<file path="config.mk">
export PLATFORM = asap7
export DESIGN_NAME = spi_flash_reader
export DESIGN_NICKNAME = d
export VERILOG_FILES = /design/src/rtl/spi_flash_reader.sv
export SDC_FILE = /design/constraint.sdc
export NUM_CORES = 1
export LEC_CHECK = 0
export ABC_CLOCK_PERIOD_IN_PS = 350
export BUFFER_PORTS_ARGS = -buffer_cell BUFx3_ASAP7_75t_R
export CAP_MARGIN = 20
export CORE_UTILIZATION = 61
export CORNER = BC
export DETAILED_ROUTE_END_ITERATION = 16
export PLACE_DENSITY = 0.87
export SKIP_LAST_GASP = 1
export SYNTH_ARGS = -nofsm -noshare
export SYNTH_HDL_FRONTEND = slang
export SYNTH_SLANG_ARGS = --single-unit
</file>
<file path="constraint.sdc">
# times in ps, capacitances in fF
create_clock -name wb_clk_i -period 350 [get_ports wb_clk_i]
set_clock_uncertainty 5 [all_clocks]
set_input_delay 17.5 -clock wb_clk_i [delete_from_list [all_inputs] [get_ports wb_clk_i]]
set_output_delay 17.5 -clock wb_clk_i [all_outputs]
set_load 5 [all_outputs]
</file>
<file path="src/rtl/spi_flash_reader.sv">
// SPI mode-0 READ (0x03) initiator: sends command + 24-bit address, then streams req_len+1 bytes.
// Handshakes: a transfer happens on a clock edge where valid & ready are both 1; valid never waits on ready.
module spi_flash_reader #(
   parameter int DIV = 2
) (
   input  logic        wb_clk_i,
   input  logic        wb_rst_i,
   input  logic        req_valid,
   output logic        req_ready,
   input  logic [23:0] req_addr,
   input  logic [7:0]  req_len,
   output logic        data_valid,
   input  logic        data_ready,
   output logic [7:0]  data_out,
   output logic        done,
   output logic        flash_csb,
   output logic        flash_clk,
   output logic        flash_io0,
   input  logic        flash_io1,
   output logic [2:0]  fsm_state
);
   typedef enum logic [2:0] {IDLE, CMD, ADDR, DATA, TAIL, GAP} state_t;

   localparam logic [7:0] DIV_M1   = 8'(DIV - 1);
   localparam logic [7:0] READ_CMD = 8'h03;

   state_t      state;
   logic [7:0]  cnt;
   logic [4:0]  bit_cnt;
   logic [8:0]  bytes_left;
   logic [31:0] tx_sr;
   logic [7:0]  rx_sr;
   logic        rose;
   logic        hold;
   logic        last_bit;
   logic        out_full;

   assign req_ready = (state == IDLE);
   assign fsm_state = state;
   assign out_full  = data_valid && !data_ready;

   always_comb begin
      last_bit = 1'b0;
      case (state)
         CMD, DATA: last_bit = (bit_cnt == 5'd7);
         ADDR:      last_bit = (bit_cnt == 5'd23);
         default:   last_bit = 1'b0;
      endcase
   end

   always_ff @(posedge wb_clk_i) begin
      if (wb_rst_i) begin
         state      <= IDLE;
         cnt        <= 8'd0;
         bit_cnt    <= 5'd0;
         bytes_left <= 9'd0;
         tx_sr      <= 32'd0;
         rx_sr      <= 8'd0;
         rose       <= 1'b0;
         hold       <= 1'b0;
         data_valid <= 1'b0;
         data_out   <= 8'd0;
         done       <= 1'b0;
         flash_csb  <= 1'b1;
         flash_clk  <= 1'b0;
         flash_io0  <= 1'b0;
      end else begin
         done <= 1'b0;
         rose <= 1'b0;
         if (data_valid && data_ready) data_valid <= 1'b0;
         case (state)
            IDLE: begin
               if (req_valid) begin
                  state      <= CMD;
                  flash_csb  <= 1'b0;
                  tx_sr      <= {READ_CMD, req_addr};
                  flash_io0  <= READ_CMD[7];
                  cnt        <= DIV_M1;
                  bit_cnt    <= 5'd0;
                  bytes_left <= {1'b0, req_len} + 9'd1;
                  hold       <= 1'b0;
               end
            end
            CMD, ADDR, DATA: begin
               if (hold) begin
                  // Deferred 8th edge: restart a full half-period once the output register drains.
                  if (data_valid && data_ready) begin
                     hold <= 1'b0;
                     cnt  <= DIV_M1;
                  end
               end else if (cnt != 8'd0) begin
                  cnt <= cnt - 8'd1;
               end else begin
                  cnt <= DIV_M1;
                  if (!flash_clk) begin
                     if (state == DATA && last_bit && out_full) begin
                        hold <= 1'b1;
                     end else begin
                        flash_clk <= 1'b1;
                        rose      <= 1'b1;
                     end
                  end else begin
                     flash_clk <= 1'b0;
                     tx_sr     <= {tx_sr[30:0], 1'b0};
                     flash_io0 <= (state == DATA) ? 1'b0 : tx_sr[30];
                     bit_cnt   <= bit_cnt + 5'd1;
                     if (last_bit) begin
                        bit_cnt <= 5'd0;
                        if (state == CMD) begin
                           state <= ADDR;
                        end else if (state == ADDR) begin
                           state     <= DATA;
                           flash_io0 <= 1'b0;
                        end else if (bytes_left == 9'd1) begin
                           state <= TAIL;
                        end else begin
                           bytes_left <= bytes_left - 9'd1;
                        end
                     end
                  end
               end
               // MISO is sampled at the end of the first SCK-high cycle.
               if (rose) begin
                  rx_sr <= {rx_sr[6:0], flash_io1};
                  if (state == DATA && last_bit) begin
                     data_out   <= {rx_sr[6:0], flash_io1};
                     data_valid <= 1'b1;
                  end
               end
            end
            TAIL: begin
               if (cnt != 8'd0) begin
                  cnt <= cnt - 8'd1;
               end else begin
                  flash_csb <= 1'b1;
                  state     <= GAP;
                  cnt       <= DIV_M1;
               end
            end
            GAP: begin
               if (cnt != 8'd0) begin
                  cnt <= cnt - 8'd1;
               end else if (!data_valid || data_ready) begin
                  state <= IDLE;
                  done  <= 1'b1;
               end
            end
            default: state <= IDLE;
         endcase
      end
   end
endmodule
</file>
==> results of run 1 <==
routing by layer:
metal	GRT usage, %	vias to the layer above	routed length, um
M1	-	1855	-
M2	21.80	2461	424
M3	20.39	277	598
M4	2.898	58	102
M5	3.518	2	48
M6	0	0	0
M7	0	-	0
registers in the layout, summed over array words and instances (netlist names), 3 cells and up:
name / count
data_out: 8
cnt: 8
bit_cnt: 5
rx_sr: 7
bytes_left: 9
fsm_state: 3
tx_sr: 31
kinds of logic after synthesis:
| kind of cell | count (synthesis) | share of synthesized area, % |
|---|---|---|
| and+or+nand+nor | 168 | 24.37 |
| xor gates and xnor gates | 13 | 3.239 |
| DFF | 78 | 35.33 |
| buffers and inverters | 85 | 7.542 |
| AOI/OAI and AO/OA | 140 | 29.51 |
worst register-to-register path: cells and delay by family, from the launching register on:
| kind | cells | stage delay, ps |
|---|---|---|
| flops | 1 | 68 |
| compound gates | 3 | 135 |
| simple gates | 2 | 75 |
power by group:
group          switching, W  total (W)  leakage (nW)  internal [W]
clock network      0.000124   0.000178         0.815     0.0000541
logic              0.000406   0.000767          30.7      0.000361
registers         0.0000912   0.000587          12.7      0.000496
cells in the final DEF, fill, tap and decap left out:
cell / synthesis / layout
XOR2x2_ASAP7_75t_R: 5 / 5
INVx1_ASAP7_75t_R: 48 / 48
INVx3_ASAP7_75t_R: 0 / 4
OR3x1_ASAP7_75t_R: 17 / 17
OA31x2_ASAP7_75t_R: 6 / 6
AND5x2_ASAP7_75t_R: 1 / 1
NOR3x1_ASAP7_75t_R: 3 / 3
BUFx2_ASAP7_75t_R: 33 / 45
AND5x1_ASAP7_75t_R: 4 / 4
AOI221x1_ASAP7_75t_R: 1 / 1
BUFx4f_ASAP7_75t_R: 0 / 1
AOI211x1_ASAP7_75t_R: 28 / 28
OR4x1_ASAP7_75t_R: 8 / 8
OAI21x1_ASAP7_75t_R: 7 / 7
AO21x1_ASAP7_75t_R: 8 / 8
OR2x2_ASAP7_75t_R: 11 / 11
XNOR2x2_ASAP7_75t_R: 8 / 8
INVx6_ASAP7_75t_R: 0 / 1
OA21x2_ASAP7_75t_R: 9 / 9
OAI22x1_ASAP7_75t_R: 1 / 1
NAND3x1_ASAP7_75t_R: 2 / 2
AND2x2_ASAP7_75t_R: 24 / 24
AND3x1_ASAP7_75t_R: 25 / 25
OA22x2_ASAP7_75t_R: 1 / 1
BUFx3_ASAP7_75t_R: 4 / 54
AOI21x1_ASAP7_75t_R: 13 / 13
AO31x2_ASAP7_75t_R: 4 / 4
OA211x2_ASAP7_75t_R: 51 / 51
OR5x1_ASAP7_75t_R: 4 / 4
NAND2x2_ASAP7_75t_R: 0 / 1
AND4x1_ASAP7_75t_R: 5 / 5
AO32x1_ASAP7_75t_R: 5 / 5
NOR2x1_ASAP7_75t_R: 9 / 9
NAND2x1_ASAP7_75t_R: 55 / 54
BUFx6f_ASAP7_75t_R: 0 / 2
DFFHQNx1_ASAP7_75t_R: 78 / 78
AO221x1_ASAP7_75t_R: 6 / 6
path summary, 6_finish.rpt:
kind                     start             to  slack (ps)  depth (start not counted)
hold / removal     req_addr[3]       tx_sr[3]           3                          5
setup reg to reg  fsm_state[1]  bytes_left[6]          67                          5
hold reg to reg      tx_sr[16]      tx_sr[16]          36                          1
setup / recovery  fsm_state[1]  bytes_left[6]          67                          5
area by class of cell:
| class | count | area share, % |
|---|---|---|
| sequential | 78 | 31.31 |
| clock inverter | 5 | 0.5619 |
| inverter | 48 | 2.890 |
| tap | 74 | 2.970 |
| clock buffer | 11 | 1.164 |
| timing repair buffer | 91 | 10.42 |
| multi-input combinational | 321 | 50.69 |
through the flow:
step                setup slack [ps]  util, %  hold WS (ps)
finish                         66.73    71.26         3.107
CTS                            75.47    71.11         1.844
detailed placement             73.55    67.52         34.39
global placement               79.87    67.52         34.26
floorplan                      126.4        -         22.20
global route                   57.88    71.26       0.04260
==> qor.csv, run 1 <==
stage;metric;value;unit
run_status;status;complete, no violations;
global_route;grt_pass1_wl;1.994;mm
synthesis;synth_unique_cells;32;
setup_path;crit_family;compound AO/OA/AOI/OAI gates;
die;die_h;12.27;um
detailed_routing;first_pass_iters;4;
die;io-pin-count;54;
power;p_per_area;21090;nW/um^2
setup_path;path_max_fanout;39;
timing;final_min_period_over_clock_period;80.93;%
setup_path;worst_setup_path_start_kind;register;
die;start_util;63.13;%
clock_network;cts-buffers-inserted;9;
detailed_routing;wire_per_inst;1.869;um
synthesis;mappedNetlistNets;521;
synthesis;synth_top_cell_area_share;35.33;%
synthesis;post-synth-top-area-cell;DFFHQNx1_ASAP7_75t_R;
timing;transition_time_of_the_tightest_slew_check_pin;153.9;ps
clock_network;cts.hold.buffers_added;33;
synthesis;netlist_top_cells_count;DFFHQNx1_ASAP7_75t_R (78), NAND2x1_ASAP7_75t_R (55), OA211x2_ASAP7_75t_R (51);
final_layout;antenna_diodes;0;
clock_network;tritoncts_num_sinks;78;
synthesis;synthMostInstantiatedCell;DFFHQNx1_ASAP7_75t_R;
detailed_routing;drt_iter0_markers;101;
final_layout;final_cells;628;
place;dp_hpwl;780.6;um
die;floorplan.die_area;150.6;um^2
clock_network;tritoncts;built;
clock_network;ctsLongestPathBuffers;2;
power;finalPower;0.001532;W
global_route;grt_max_degree;54;
synthesis;synth_top_flop_cell;DFFHQNx1_ASAP7_75t_R;
final_layout;fillerInstances;497;
global_route;via_count_of_the_first_global_routing_pass;4480;
flow_run;timing.max_cap.violations;0;
detailed_routing;viasPerCell;7.409;
final_layout;design.final.nets;586;
synthesis;post_synth_instance_area;64.37;um^2
clock_network;clock_slew_seen_by_the_registers_of_the_worst_setup_and_hold_paths;30;ps
hold_path;timing.hold.worst.class;input pin to register;
detailed_routing;routed_wirelength;1.174;mm
place;gp_congestion;0.5717;
final_layout;syn_to_final_growth;12.86;%
place;place_inst;577;
final_layout;drive_above_1_share;41.16;%
final_layout;ff_latch_area;22.74;um^2
setup_path;cp.buffers_inverters;0;
timing;total_count_of_hold_check_failures_in_the_final_report;0;
clock_network;post_cts_resized;0;
setup_path;critPathMaxStageDelay;68;ps
timing;setup_viol;0;
die;floorplan.die.width;12.27;um
synthesis;syn_avg_cell_area;0.1330;um^2
synthesis;synth-async-reset-ratio;0;%
setup_path;path_cells;NAND2x1 > NAND2x2 > OA21x2 > OA211x2 > AO32x1;
global_route;grt_remaining_overflow;0;
clock_network;cell_at_the_root_of_the_clock_tree;BUFx2_ASAP7_75t_R;
synthesis;yosysWarnings;1;
final_layout;area_of_the_multi_input_gates;36.83;um^2
setup_path;required;393;ps
timing;fin_setup_tns;0;ps
synthesis;synth-seq-cells;78;
timing;timing_max_transition_violations_final;0;
timing;max_fclk;3530;MHz
die;placement_rows;37;
setup_path;critical_path.endpoint_type;register;
die;coreArea;102.0;um^2
power;leakage;44.25;nW
global_route;grtUsageTotal;9.968;%
synthesis;synthCells;484;
detailed_routing;drtAntennaViolNets;0;
setup_path;criticalPathCategory;register to register;
synthesis;top_area_cells_in_the_synthesized_netlist;DFFHQNx1_ASAP7_75t_R (35%), OA211x2_ASAP7_75t_R (9.2%), AOI211x1_ASAP7_75t_R (7.6%);
setup_path;timing.critical_path.arrival;326;ps
timing;rsz0062_at_grt;false;
setup_path;crit_path_top_delay_cell;DFFHQNx1_ASAP7_75t_R;
timing;period_needed;283.3;ps
power;irDropWorstVdd;8.257;mV
timing;slew-limit-headroom;51.90;%
detailed_routing;num_vias;4653;
detailed_routing;drt_drc_violations_left;0;
place;numPortBuffers;53;
clock_network;post-cts-setup-buffers;0;
clock_network;clock_latency;49;ps
clock_network;ctsHtreeMaxLevel;3;
final_layout;final_cell_area;72.65;um^2
place;placedInstanceArea;68.85;um^2
synthesis;synth-seq-area-share;35.33;%
(Power assumes the default switching activity.)
==> run 2, diff against run 1 <==
--- a/config.mk
+++ b/config.mk
@@ -5,13 +5,14 @@
 export SDC_FILE = /design/constraint.sdc
 export NUM_CORES = 1
 export LEC_CHECK = 0
-export ABC_CLOCK_PERIOD_IN_PS = 350
+export ABC_AREA = 1
+export ABC_CLOCK_PERIOD_IN_PS = 280
 export BUFFER_PORTS_ARGS = -buffer_cell BUFx3_ASAP7_75t_R
 export CAP_MARGIN = 20
-export CORE_UTILIZATION = 61
+export CORE_UTILIZATION = 60
 export CORNER = BC
 export DETAILED_ROUTE_END_ITERATION = 16
-export PLACE_DENSITY = 0.87
+export PLACE_DENSITY = 0.86
 export SKIP_LAST_GASP = 1
 export SYNTH_ARGS = -nofsm -noshare
 export SYNTH_HDL_FRONTEND = slang
==> constraint.sdc (replaced) <==
# times in ps, capacitances in fF
create_clock -name wb_clk_i -period 280 [get_ports wb_clk_i]
set_clock_uncertainty 5 [all_clocks]
set_input_delay 14 -clock wb_clk_i [delete_from_list [all_inputs] [get_ports wb_clk_i]]
set_output_delay 14 -clock wb_clk_i [all_outputs]
set_load 5 [all_outputs]
==> qor.csv, run 2 <==
stage;metric;value;unit;change
final_layout;drive_above_1_share;36.31;%;was 41.16%
place;placedInstanceArea;72.13;um^2;was 68.85 um^2
die;placement_rows;39;;was 37
setup_path;path_max_fanout;12;;was 39
timing;rsz0062_at_grt;false;;unchanged
synthesis;synth_top_flop_cell;DFFHQNx1_ASAP7_75t_R;;unchanged
global_route;grt_pass1_wl;2.045;mm;was 1.994 mm
synthesis;top_area_cells_in_the_synthesized_netlist;DFFHQNx1_ASAP7_75t_R (34%), AOI21x1_ASAP7_75t_R (9.8%), NAND2x1_ASAP7_75t_R (7.4%);;was DFFHQNx1_ASAP7_75t_R (35%), OA211x2_ASAP7_75t_R (9.2%), AOI211x1_ASAP7_75t_R (7.6%)
final_layout;ff_latch_area;22.74;um^2;unchanged
die;die_h;12.61;um;was 12.27 um
power;power.share.combinational;58.7;%;was 50.1%
power;leakage;46.28;nW;was 44.25 nW
final_layout;final_cell_area;78.59;um^2;was 72.65 um^2
clock_network;cts-buffers-inserted;9;;unchanged
power;power.sequential.fraction;29.4;%;was 38.3%
timing;transition_time_of_the_tightest_slew_check_pin;155.3;ps;was 153.9 ps
setup_path;critical_path.endpoint_type;register;;unchanged
final_layout;most_frequent_cells_in_the_layout;DFFHQNx1_ASAP7_75t_R (78), BUFx2_ASAP7_75t_R (72), BUFx3_ASAP7_75t_R (60);;was DFFHQNx1_ASAP7_75t_R (78), NAND2x1_ASAP7_75t_R (54), BUFx3_ASAP7_75t_R (54)
detailed_routing;drtAntennaViolNets;0;;unchanged
global_route;global_route.usage.m2;20.02;%;was 21.80%
timing;setup_viol;0;;unchanged
clock_network;ctsLongestPathBuffers;2;;unchanged
synthesis;mappedNetlistNets;568;;was 521
synthesis;netlist_top_cells_count;DFFHQNx1_ASAP7_75t_R (78), AOI21x1_ASAP7_75t_R (57), NAND2x1_ASAP7_75t_R (57);;was DFFHQNx1_ASAP7_75t_R (78), NAND2x1_ASAP7_75t_R (55), OA211x2_ASAP7_75t_R (51)
die;floorplan.die.width;12.61;um;was 12.27 um
detailed_routing;wire_per_inst;1.644;um;was 1.869 um
global_route;grt_use_m4;1.949;%;was 2.898%
global_route;grt_most_used_layer;M3;;was M2
final_layout;mostFrequentLayoutCell;DFFHQNx1_ASAP7_75t_R;;unchanged
clock_network;cell_at_the_root_of_the_clock_tree;BUFx2_ASAP7_75t_R;;unchanged
synthesis;synth-async-reset-ratio;0;%;unchanged
synthesis;synth_top_cell_area_share;33.66;%;was 35.33%
power;internal_power;0.001251;W;was 0.0009111 W
synthesis;synth-seq-area-share;33.66;%;was 35.33%
global_route;grt_remaining_overflow;0;;unchanged
synthesis;post-synth-top-area-cell;DFFHQNx1_ASAP7_75t_R;;unchanged
global_route;grtUsageTotal;9.436;%;was 9.968%
setup_path;rrSetupSlack;16;ps;was 67 ps
power;power.clock.fraction;11.8;%;was 11.6%
run_status;status;complete, no violations;;unchanged
detailed_routing;routed_wirelength;1.179;mm;was 1.174 mm
power;p_per_area;29870;nW/um^2;was 21,090 nW/um^2
detailed_routing;drt_iter0_markers;128;;was 101
final_layout;biggestRegsByFlops;tx_sr (31), bytes_left (9);;unchanged
clock_network;clock_latency;51;ps;was 49 ps
timing;max_fclk;3782;MHz;was 3530 MHz
place;dp_hpwl;833.9;um;was 780.6 um
detailed_routing;drt_drc_violations_left;0;;unchanged
clock_network;tritoncts;built;;unchanged
place;numPortBuffers;53;;unchanged
clock_network;post_cts_resized;0;;unchanged
global_route;via_count_of_the_first_global_routing_pass;4758;;was 4,480
synthesis;synthCells;531;;was 484
die;floorplan.die_area;159.1;um^2;was 150.6 um^2
power;switching_share;46.69;%;was 40.53%
detailed_routing;viasPerCell;6.621;;was 7.409
die;coreArea;111.5;um^2;was 102.0 um^2
timing;slew-limit-headroom;51.47;%;was 51.90%
power;irDropWorstVdd;11.39;mV;was 8.257 mV
synthesis;yosysWarnings;1;;unchanged
die;io-pin-count;54;;unchanged
final_layout;top_register;tx_sr;;unchanged
clock_network;ctsHtreeMaxLevel;3;;unchanged
detailed_routing;num_vias;4747;;was 4,653
die;start_util;60.64;%;was 63.13%
timing;fin_setup_tns;0;ps;unchanged
setup_path;timing.critical_path.arrival;298;ps;was 326 ps
final_layout;design.final.nets;671;;was 586
flow_run;timing.max_cap.violations;0;;unchanged
final_layout;antenna_diodes;0;;unchanged
final_layout;largest_reg_flops;31;;unchanged
timing;total_count_of_hold_check_failures_in_the_final_report;0;;unchanged
global_route;grt_util_m3;20.23;%;was 20.39%
synthesis;synthMostInstantiatedCell;DFFHQNx1_ASAP7_75t_R;;unchanged
power;netSwitchingPower;0.001096;W;was 0.0006210 W
setup_path;required;314;ps;was 393 ps
timing;timing_max_transition_violations_final;0;;unchanged
setup_path;criticalPathCategory;register to register;;unchanged
synthesis;post_synth_instance_area;67.58;um^2;was 64.37 um^2
clock_network;clock_slew_seen_by_the_registers_of_the_worst_setup_and_hold_paths;31;ps;was 30 ps
synthesis;syn_avg_cell_area;0.1273;um^2;was 0.1330 um^2
detailed_routing;first_pass_iters;3;;was 4
global_route;grt_max_degree;58;;was 54
final_layout;area_of_the_multi_input_gates;39.00;um^2;was 36.83 um^2
clock_network;tritoncts_num_sinks;78;;unchanged
place;gp_congestion;0.5457;;was 0.5717
timing;period_needed;264.4;ps;was 283.3 ps
timing;final_min_period_over_clock_period;94.44;%;was 80.93%
final_layout;syn_to_final_growth;16.29;%;was 12.86%
setup_path;worst_setup_path_start_kind;register;;unchanged
synthesis;synth_unique_cells;37;;was 32
hold_path;timing.hold.worst.class;input pin to register;;unchanged
final_layout;fillerInstances;532;;was 497
synthesis;synth-seq-cells;78;;unchanged
-- run 2: changes by cell type in the layout (fill, tap and decap cells not counted), sizes merged, moves of 7 or more --
cell,delta
AND3,-13
AO21,+37
AOI21,+44
AOI211,-20
BUF,+34
INV,+9
NAND3,+10
NOR2,+41
OA21,+25
OA211,-50
OAI21,+14
OR2,-7
OR3,-17
XNOR2,-7
-- run 2: cell families after synthesis --
| kind of cell | synth area share, % |
|---|---|
| compound gates | 29.71 |
| simple gates | 25.87 |
| buf+inv | 8.630 |
| flops | 33.66 |
| xor+xnor | 2.136 |
-- run 2: timing repair --
| item | in CTS | in global routing |
|---|---|---|
| hold buffers | 63 | 0 |
| hold endpoints to repair | 35 | 0 |
| setup buffers | 0 | 0 |
-- run 2: worst max-delay path, stage by stage, from the launching register on --
cell                  delay, ps
DFFHQNx1_ASAP7_75t_R         63
NAND2x2_ASAP7_75t_R          29
INVx3_ASAP7_75t_R            16
AO21x2_ASAP7_75t_R           25
NOR2x2_ASAP7_75t_R           10
OAI21x1_ASAP7_75t_R          13
INVx2_ASAP7_75t_R            16
NAND2x1_ASAP7_75t_R          33
AND2x2_ASAP7_75t_R           31
NOR2x2_ASAP7_75t_R            7
-- run 2: metrics by stage --
| stage | total power, W | setup slack (ps) | hold slack, ps | utilization [%] | std cells |
|---|---|---|---|---|---|
| 6_report | 0.002347 | 15.57 | 3.025 | 70.51 | 717 |
| 5_1_grt | 0.002430 | 9.186 | 1.674 | 70.51 | 717 |
| 4_1_cts | 0.002348 | 19.62 | 2.057 | 70.51 | 717 |
| 3_5_place_dp | 0.002061 | 22.18 | 29.45 | 64.72 | 638 |
| 3_3_place_gp | 0.002044 | 27.83 | 28.72 | 64.72 | 638 |
| 2_1_floorplan | 0.002021 | 64.84 | 21.92 | - | 531 |
-- run 2: power groups by stage --
| stage | combinational, W | clock, W | sequential, W |
|---|---|---|---|
| 6_report | 0.00138 | 0.000278 | 0.000690 |
| 2_1_floorplan | 0.00133 | 0 | 0.000688 |
| 4_1_cts | 0.00138 | 0.000279 | 0.000690 |
| 3_3_place_gp | 0.00134 | 0 | 0.000706 |
| 5_1_grt | 0.00144 | 0.000293 | 0.000697 |
| 3_5_place_dp | 0.00135 | 0 | 0.000708 |
-- run 2: routing by layer --
layer	wire, um	up-vias
M4	80	45
M5	45	0
M3	612	213
M1	-	1966
M7	0	-
M6	0	0
M2	440	2523
-- run 2: layout make-up --
class	count	share of cell area, %
inverter	59	3.451
clock inverter	4	0.7978
tap	78	2.894
timing repair buffer	124	12.71
multi-input combinational	362	49.63
sequential	78	28.94
clock buffer	12	1.577
-- run 2: path summary, 6_finish.rpt --
| check | from | endpoint | depth (start not counted) |
|---|---|---|---|
| min | req_len[4] | bytes_left[5] | 6 |
| min reg2reg | rx_sr[2] | rx_sr[2] | 1 |
| max | fsm_state[1] | bytes_left[2] | 9 |
| max reg2reg | fsm_state[1] | bytes_left[2] | 9 |
==> run 3, diff against run 2 <==
--- a/config.mk
+++ b/config.mk
@@ -6,13 +6,14 @@
 export NUM_CORES = 1
 export LEC_CHECK = 0
 export ABC_AREA = 1
-export ABC_CLOCK_PERIOD_IN_PS = 280
+export ABC_CLOCK_PERIOD_IN_PS = 220
 export BUFFER_PORTS_ARGS = -buffer_cell BUFx3_ASAP7_75t_R
 export CAP_MARGIN = 20
-export CORE_UTILIZATION = 60
+export CORE_MARGIN = 2
+export CORE_UTILIZATION = 54
 export CORNER = BC
 export DETAILED_ROUTE_END_ITERATION = 16
-export PLACE_DENSITY = 0.86
+export PLACE_DENSITY = 0.82
 export SKIP_LAST_GASP = 1
 export SYNTH_ARGS = -nofsm -noshare
 export SYNTH_HDL_FRONTEND = slang
==> constraint.sdc (replaced) <==
# times in ps, capacitances in fF
create_clock -name wb_clk_i -period 220 [get_ports wb_clk_i]
set_clock_uncertainty 5 [all_clocks]
set_input_delay 11 -clock wb_clk_i [delete_from_list [all_inputs] [get_ports wb_clk_i]]
set_output_delay 11 -clock wb_clk_i [all_outputs]
set_load 5 [all_outputs]
==> qor.csv, run 3 (same netlist as run 2, synthesis figures left out) <==
stage;metric;value;unit;change
detailed_routing;first_pass_iters;3;;unchanged
final_layout;most_frequent_cells_in_the_layout;BUFx3_ASAP7_75t_R (89), DFFHQNx1_ASAP7_75t_R (78), BUFx2_ASAP7_75t_R (63);;was DFFHQNx1_ASAP7_75t_R (78), BUFx2_ASAP7_75t_R (72), BUFx3_ASAP7_75t_R (60)
setup_path;critical_path.endpoint_type;register;;unchanged
global_route;grt_max_degree;59;;was 58
setup_path;timing.critical_path.arrival;253;ps;was 298 ps
final_layout;design.final.nets;717;;was 671
setup_path;timing.critical_path.mode_cell;NOR2x2_ASAP7_75t_R;;unchanged
detailed_routing;viasPerCell;6.668;;was 6.621
detailed_routing;drtAntennaViolNets;0;;unchanged
run_status;status;complete, no violations;;unchanged
final_layout;mostFrequentLayoutCell;BUFx3_ASAP7_75t_R;;was DFFHQNx1_ASAP7_75t_R
timing;rsz0062_at_grt;true;;was false
timing;slew-limit-headroom;47.02;%;was 51.47%
place;gp_congestion;0.5644;;was 0.5457
setup_path;required;255;ps;was 314 ps
detailed_routing;drt_drc_violations_left;0;;unchanged
clock_network;tritoncts_num_sinks;78;;unchanged
setup_path;worst_r2r_path_depth;11;;was 9
setup_path;worst_setup_path_start_kind;register;;unchanged
timing;transition_time_of_the_tightest_slew_check_pin;169.5;ps;was 155.3 ps
power;finalPower;0.003495;W;was 0.002347 W
final_layout;syn_to_final_growth;25.52;%;was 16.29%
die;start_util;56.25;%;was 60.64%
timing;period_needed;217.7;ps;was 264.4 ps
setup_path;cp-startpoint;fsm_state[1];;unchanged
setup_path;crit_path_top_delay_cell;DFFHQNx1_ASAP7_75t_R;;unchanged
setup_path;path_cells;BUFx3 > INVx4 > NAND3x2 > XOR2x2 > NOR2x2 > INVx2 > AOI21x1 > NAND2x2 > BUFx6f > OAI21x1 > NOR2x2;;was NAND2x2 > INVx3 > AO21x2 > NOR2x2 > OAI21x1 > INVx2 > NAND2x1 > AND2x2 > NOR2x2
timing;max_fclk;4594;MHz;was 3782 MHz
power;leakage;54.44;nW;was 46.28 nW
power;p_per_area;41200;nW/um^2;was 29,870 nW/um^2
clock_network;cell_at_the_root_of_the_clock_tree;BUFx4_ASAP7_75t_R;;was BUFx2_ASAP7_75t_R
place;dp_hpwl;931.7;um;was 833.9 um
hold_path;timing.hold.worst.class;input pin to register;;unchanged
detailed_routing;routed_wirelength;1.411;mm;was 1.179 mm
hold_path;worstHoldStart;req_len[3];;was req_len[4]
global_route;grt_remaining_overflow;0;;unchanged
setup_path;critPathMaxStageDelay;47;ps;was 63 ps
clock_network;ctsHtreeMaxLevel;3;;unchanged
detailed_routing;wire_per_inst;1.844;um;was 1.644 um
die;die_h;15.19;um;was 12.61 um
die;floorplan.die.width;15.19;um;was 12.61 um
detailed_routing;num_vias;5101;;was 4,747
timing;total_count_of_hold_check_failures_in_the_final_report;0;;unchanged
timing;fin_setup_tns;0;ps;unchanged
timing;setup_viol;0;;unchanged
timing;timing_max_transition_violations_final;0;;unchanged
final_layout;largest_reg_flops;31;;unchanged
place;numPortBuffers;53;;unchanged
setup_path;path_max_fanout;6;;was 12
detailed_routing;drt_iter0_markers;83;;was 128
clock_network;clock_latency;48;ps;was 51 ps
setup_path;criticalPathCategory;register to register;;unchanged
global_route;via_count_of_the_first_global_routing_pass;4774;;was 4,758
die;floorplan.die_area;230.6;um^2;was 159.1 um^2
die;placement_rows;40;;was 39
clock_network;tritoncts;built;;unchanged
power;irDropWorstVdd;26.14;mV;was 11.39 mV
final_layout;top_register;tx_sr;;unchanged
clock_network;ctsLongestPathBuffers;2;;unchanged
clock_network;cts-buffers-inserted;9;;unchanged
clock_network;clock_slew_seen_by_the_registers_of_the_worst_setup_and_hold_paths;19;ps;was 31 ps
final_layout;drive_above_1_share;41.31;%;was 36.31%
die;coreArea;120.1;um^2;was 111.5 um^2
die;io-pin-count;54;;unchanged
global_route;grtUsageTotal;7.047;%;was 9.436%
flow_run;timing.max_cap.violations;0;;unchanged
final_layout;antenna_diodes;0;;unchanged
final_layout;biggestRegsByFlops;tx_sr (31), bytes_left (9);;unchanged
hold_path;worst_hold_path.num_cells;5;;was 6
setup_path;worst_r2r_startpoint;fsm_state[1];;unchanged
timing;final_min_period_over_clock_period;98.95;%;was 94.44%
global_route;grt_pass1_wl;2.183;mm;was 2.045 mm
run 3: what timing repair did:
| action | CTS | global route |
|---|---|---|
| hold buffers | 62 | 1 |
| setup buffers | 0 | 19 |
| endpoints found under the setup margin | 0 | 33 |
| endpoints found under the hold margin | 37 | 1 |
| resized for setup | 0 | 18 |
run 3: final timing paths:
check	end	slack (ps)
min	bytes_left[3]	2
max	bytes_left[5]	2
min reg2reg	tx_sr[29]	30
max reg2reg	bytes_left[5]	2
run 3: per-layer routing:
| layer | global-route usage (%) | wire [um] | vias to the layer above | part of all wire (%) |
|---|---|---|---|---|
| M1 | - | - | 2057 | - |
| M2 | 15.53 | 531 | 2735 | 38 |
| M3 | 14.75 | 729 | 265 | 52 |
| M4 | 1.766 | 110 | 44 | 7.8 |
| M5 | 1.967 | 40 | 0 | 2.8 |
| M6 | 0 | 0 | 0 | 0 |
| M7 | 0 | 0 | - | 0 |
run 3: cell type report:
| type | count | area (um^2) |
|---|---|---|
| clock buffers | 13 | 1.823 |
| clock inverters | 3 | 0.2479 |
| fillers | 539 | 35.31 |
| inverters | 59 | 2.785 |
| multi-input cells | 362 | 39.37 |
| flip-flops and latches | 78 | 22.74 |
| well taps | 80 | 2.333 |
| repair buffers | 170 | 15.53 |
run 3: stage by stage:
step	instances	worst slack, ps	area [um^2]	hold slack [ps]	utilization [%]
floorplan	531	4.842	67.58	18.92	-
global placement	666	9.512	75.39	28.67	62.75
detailed placement	666	6.461	75.39	29.38	62.75
CTS	744	2.490	81.98	0.5568	68.24
global route	765	-3.468	84.83	0.5275	70.61
finish	765	2.305	84.83	1.596	70.61
run 3: worst max-delay path, delay by kind of cell, from the launching register on:
kind                   cells  cell delay [ps]
buffers and inverters      4               52
AND/OR/NAND/NOR            4               49
flip-flops                 1               47
XOR/XNOR                   1               30
AO/OA/AOI/OAI              2               22
run 3: power breakdown:
part           internal (W)  leakage, nW  switching, W  total, W
sequential         0.000771         12.7     0.0000956  0.000867
combinational       0.00100         40.0       0.00121   0.00221
clock              0.000219         1.72      0.000201  0.000420
total               0.00199         54.4       0.00150   0.00349
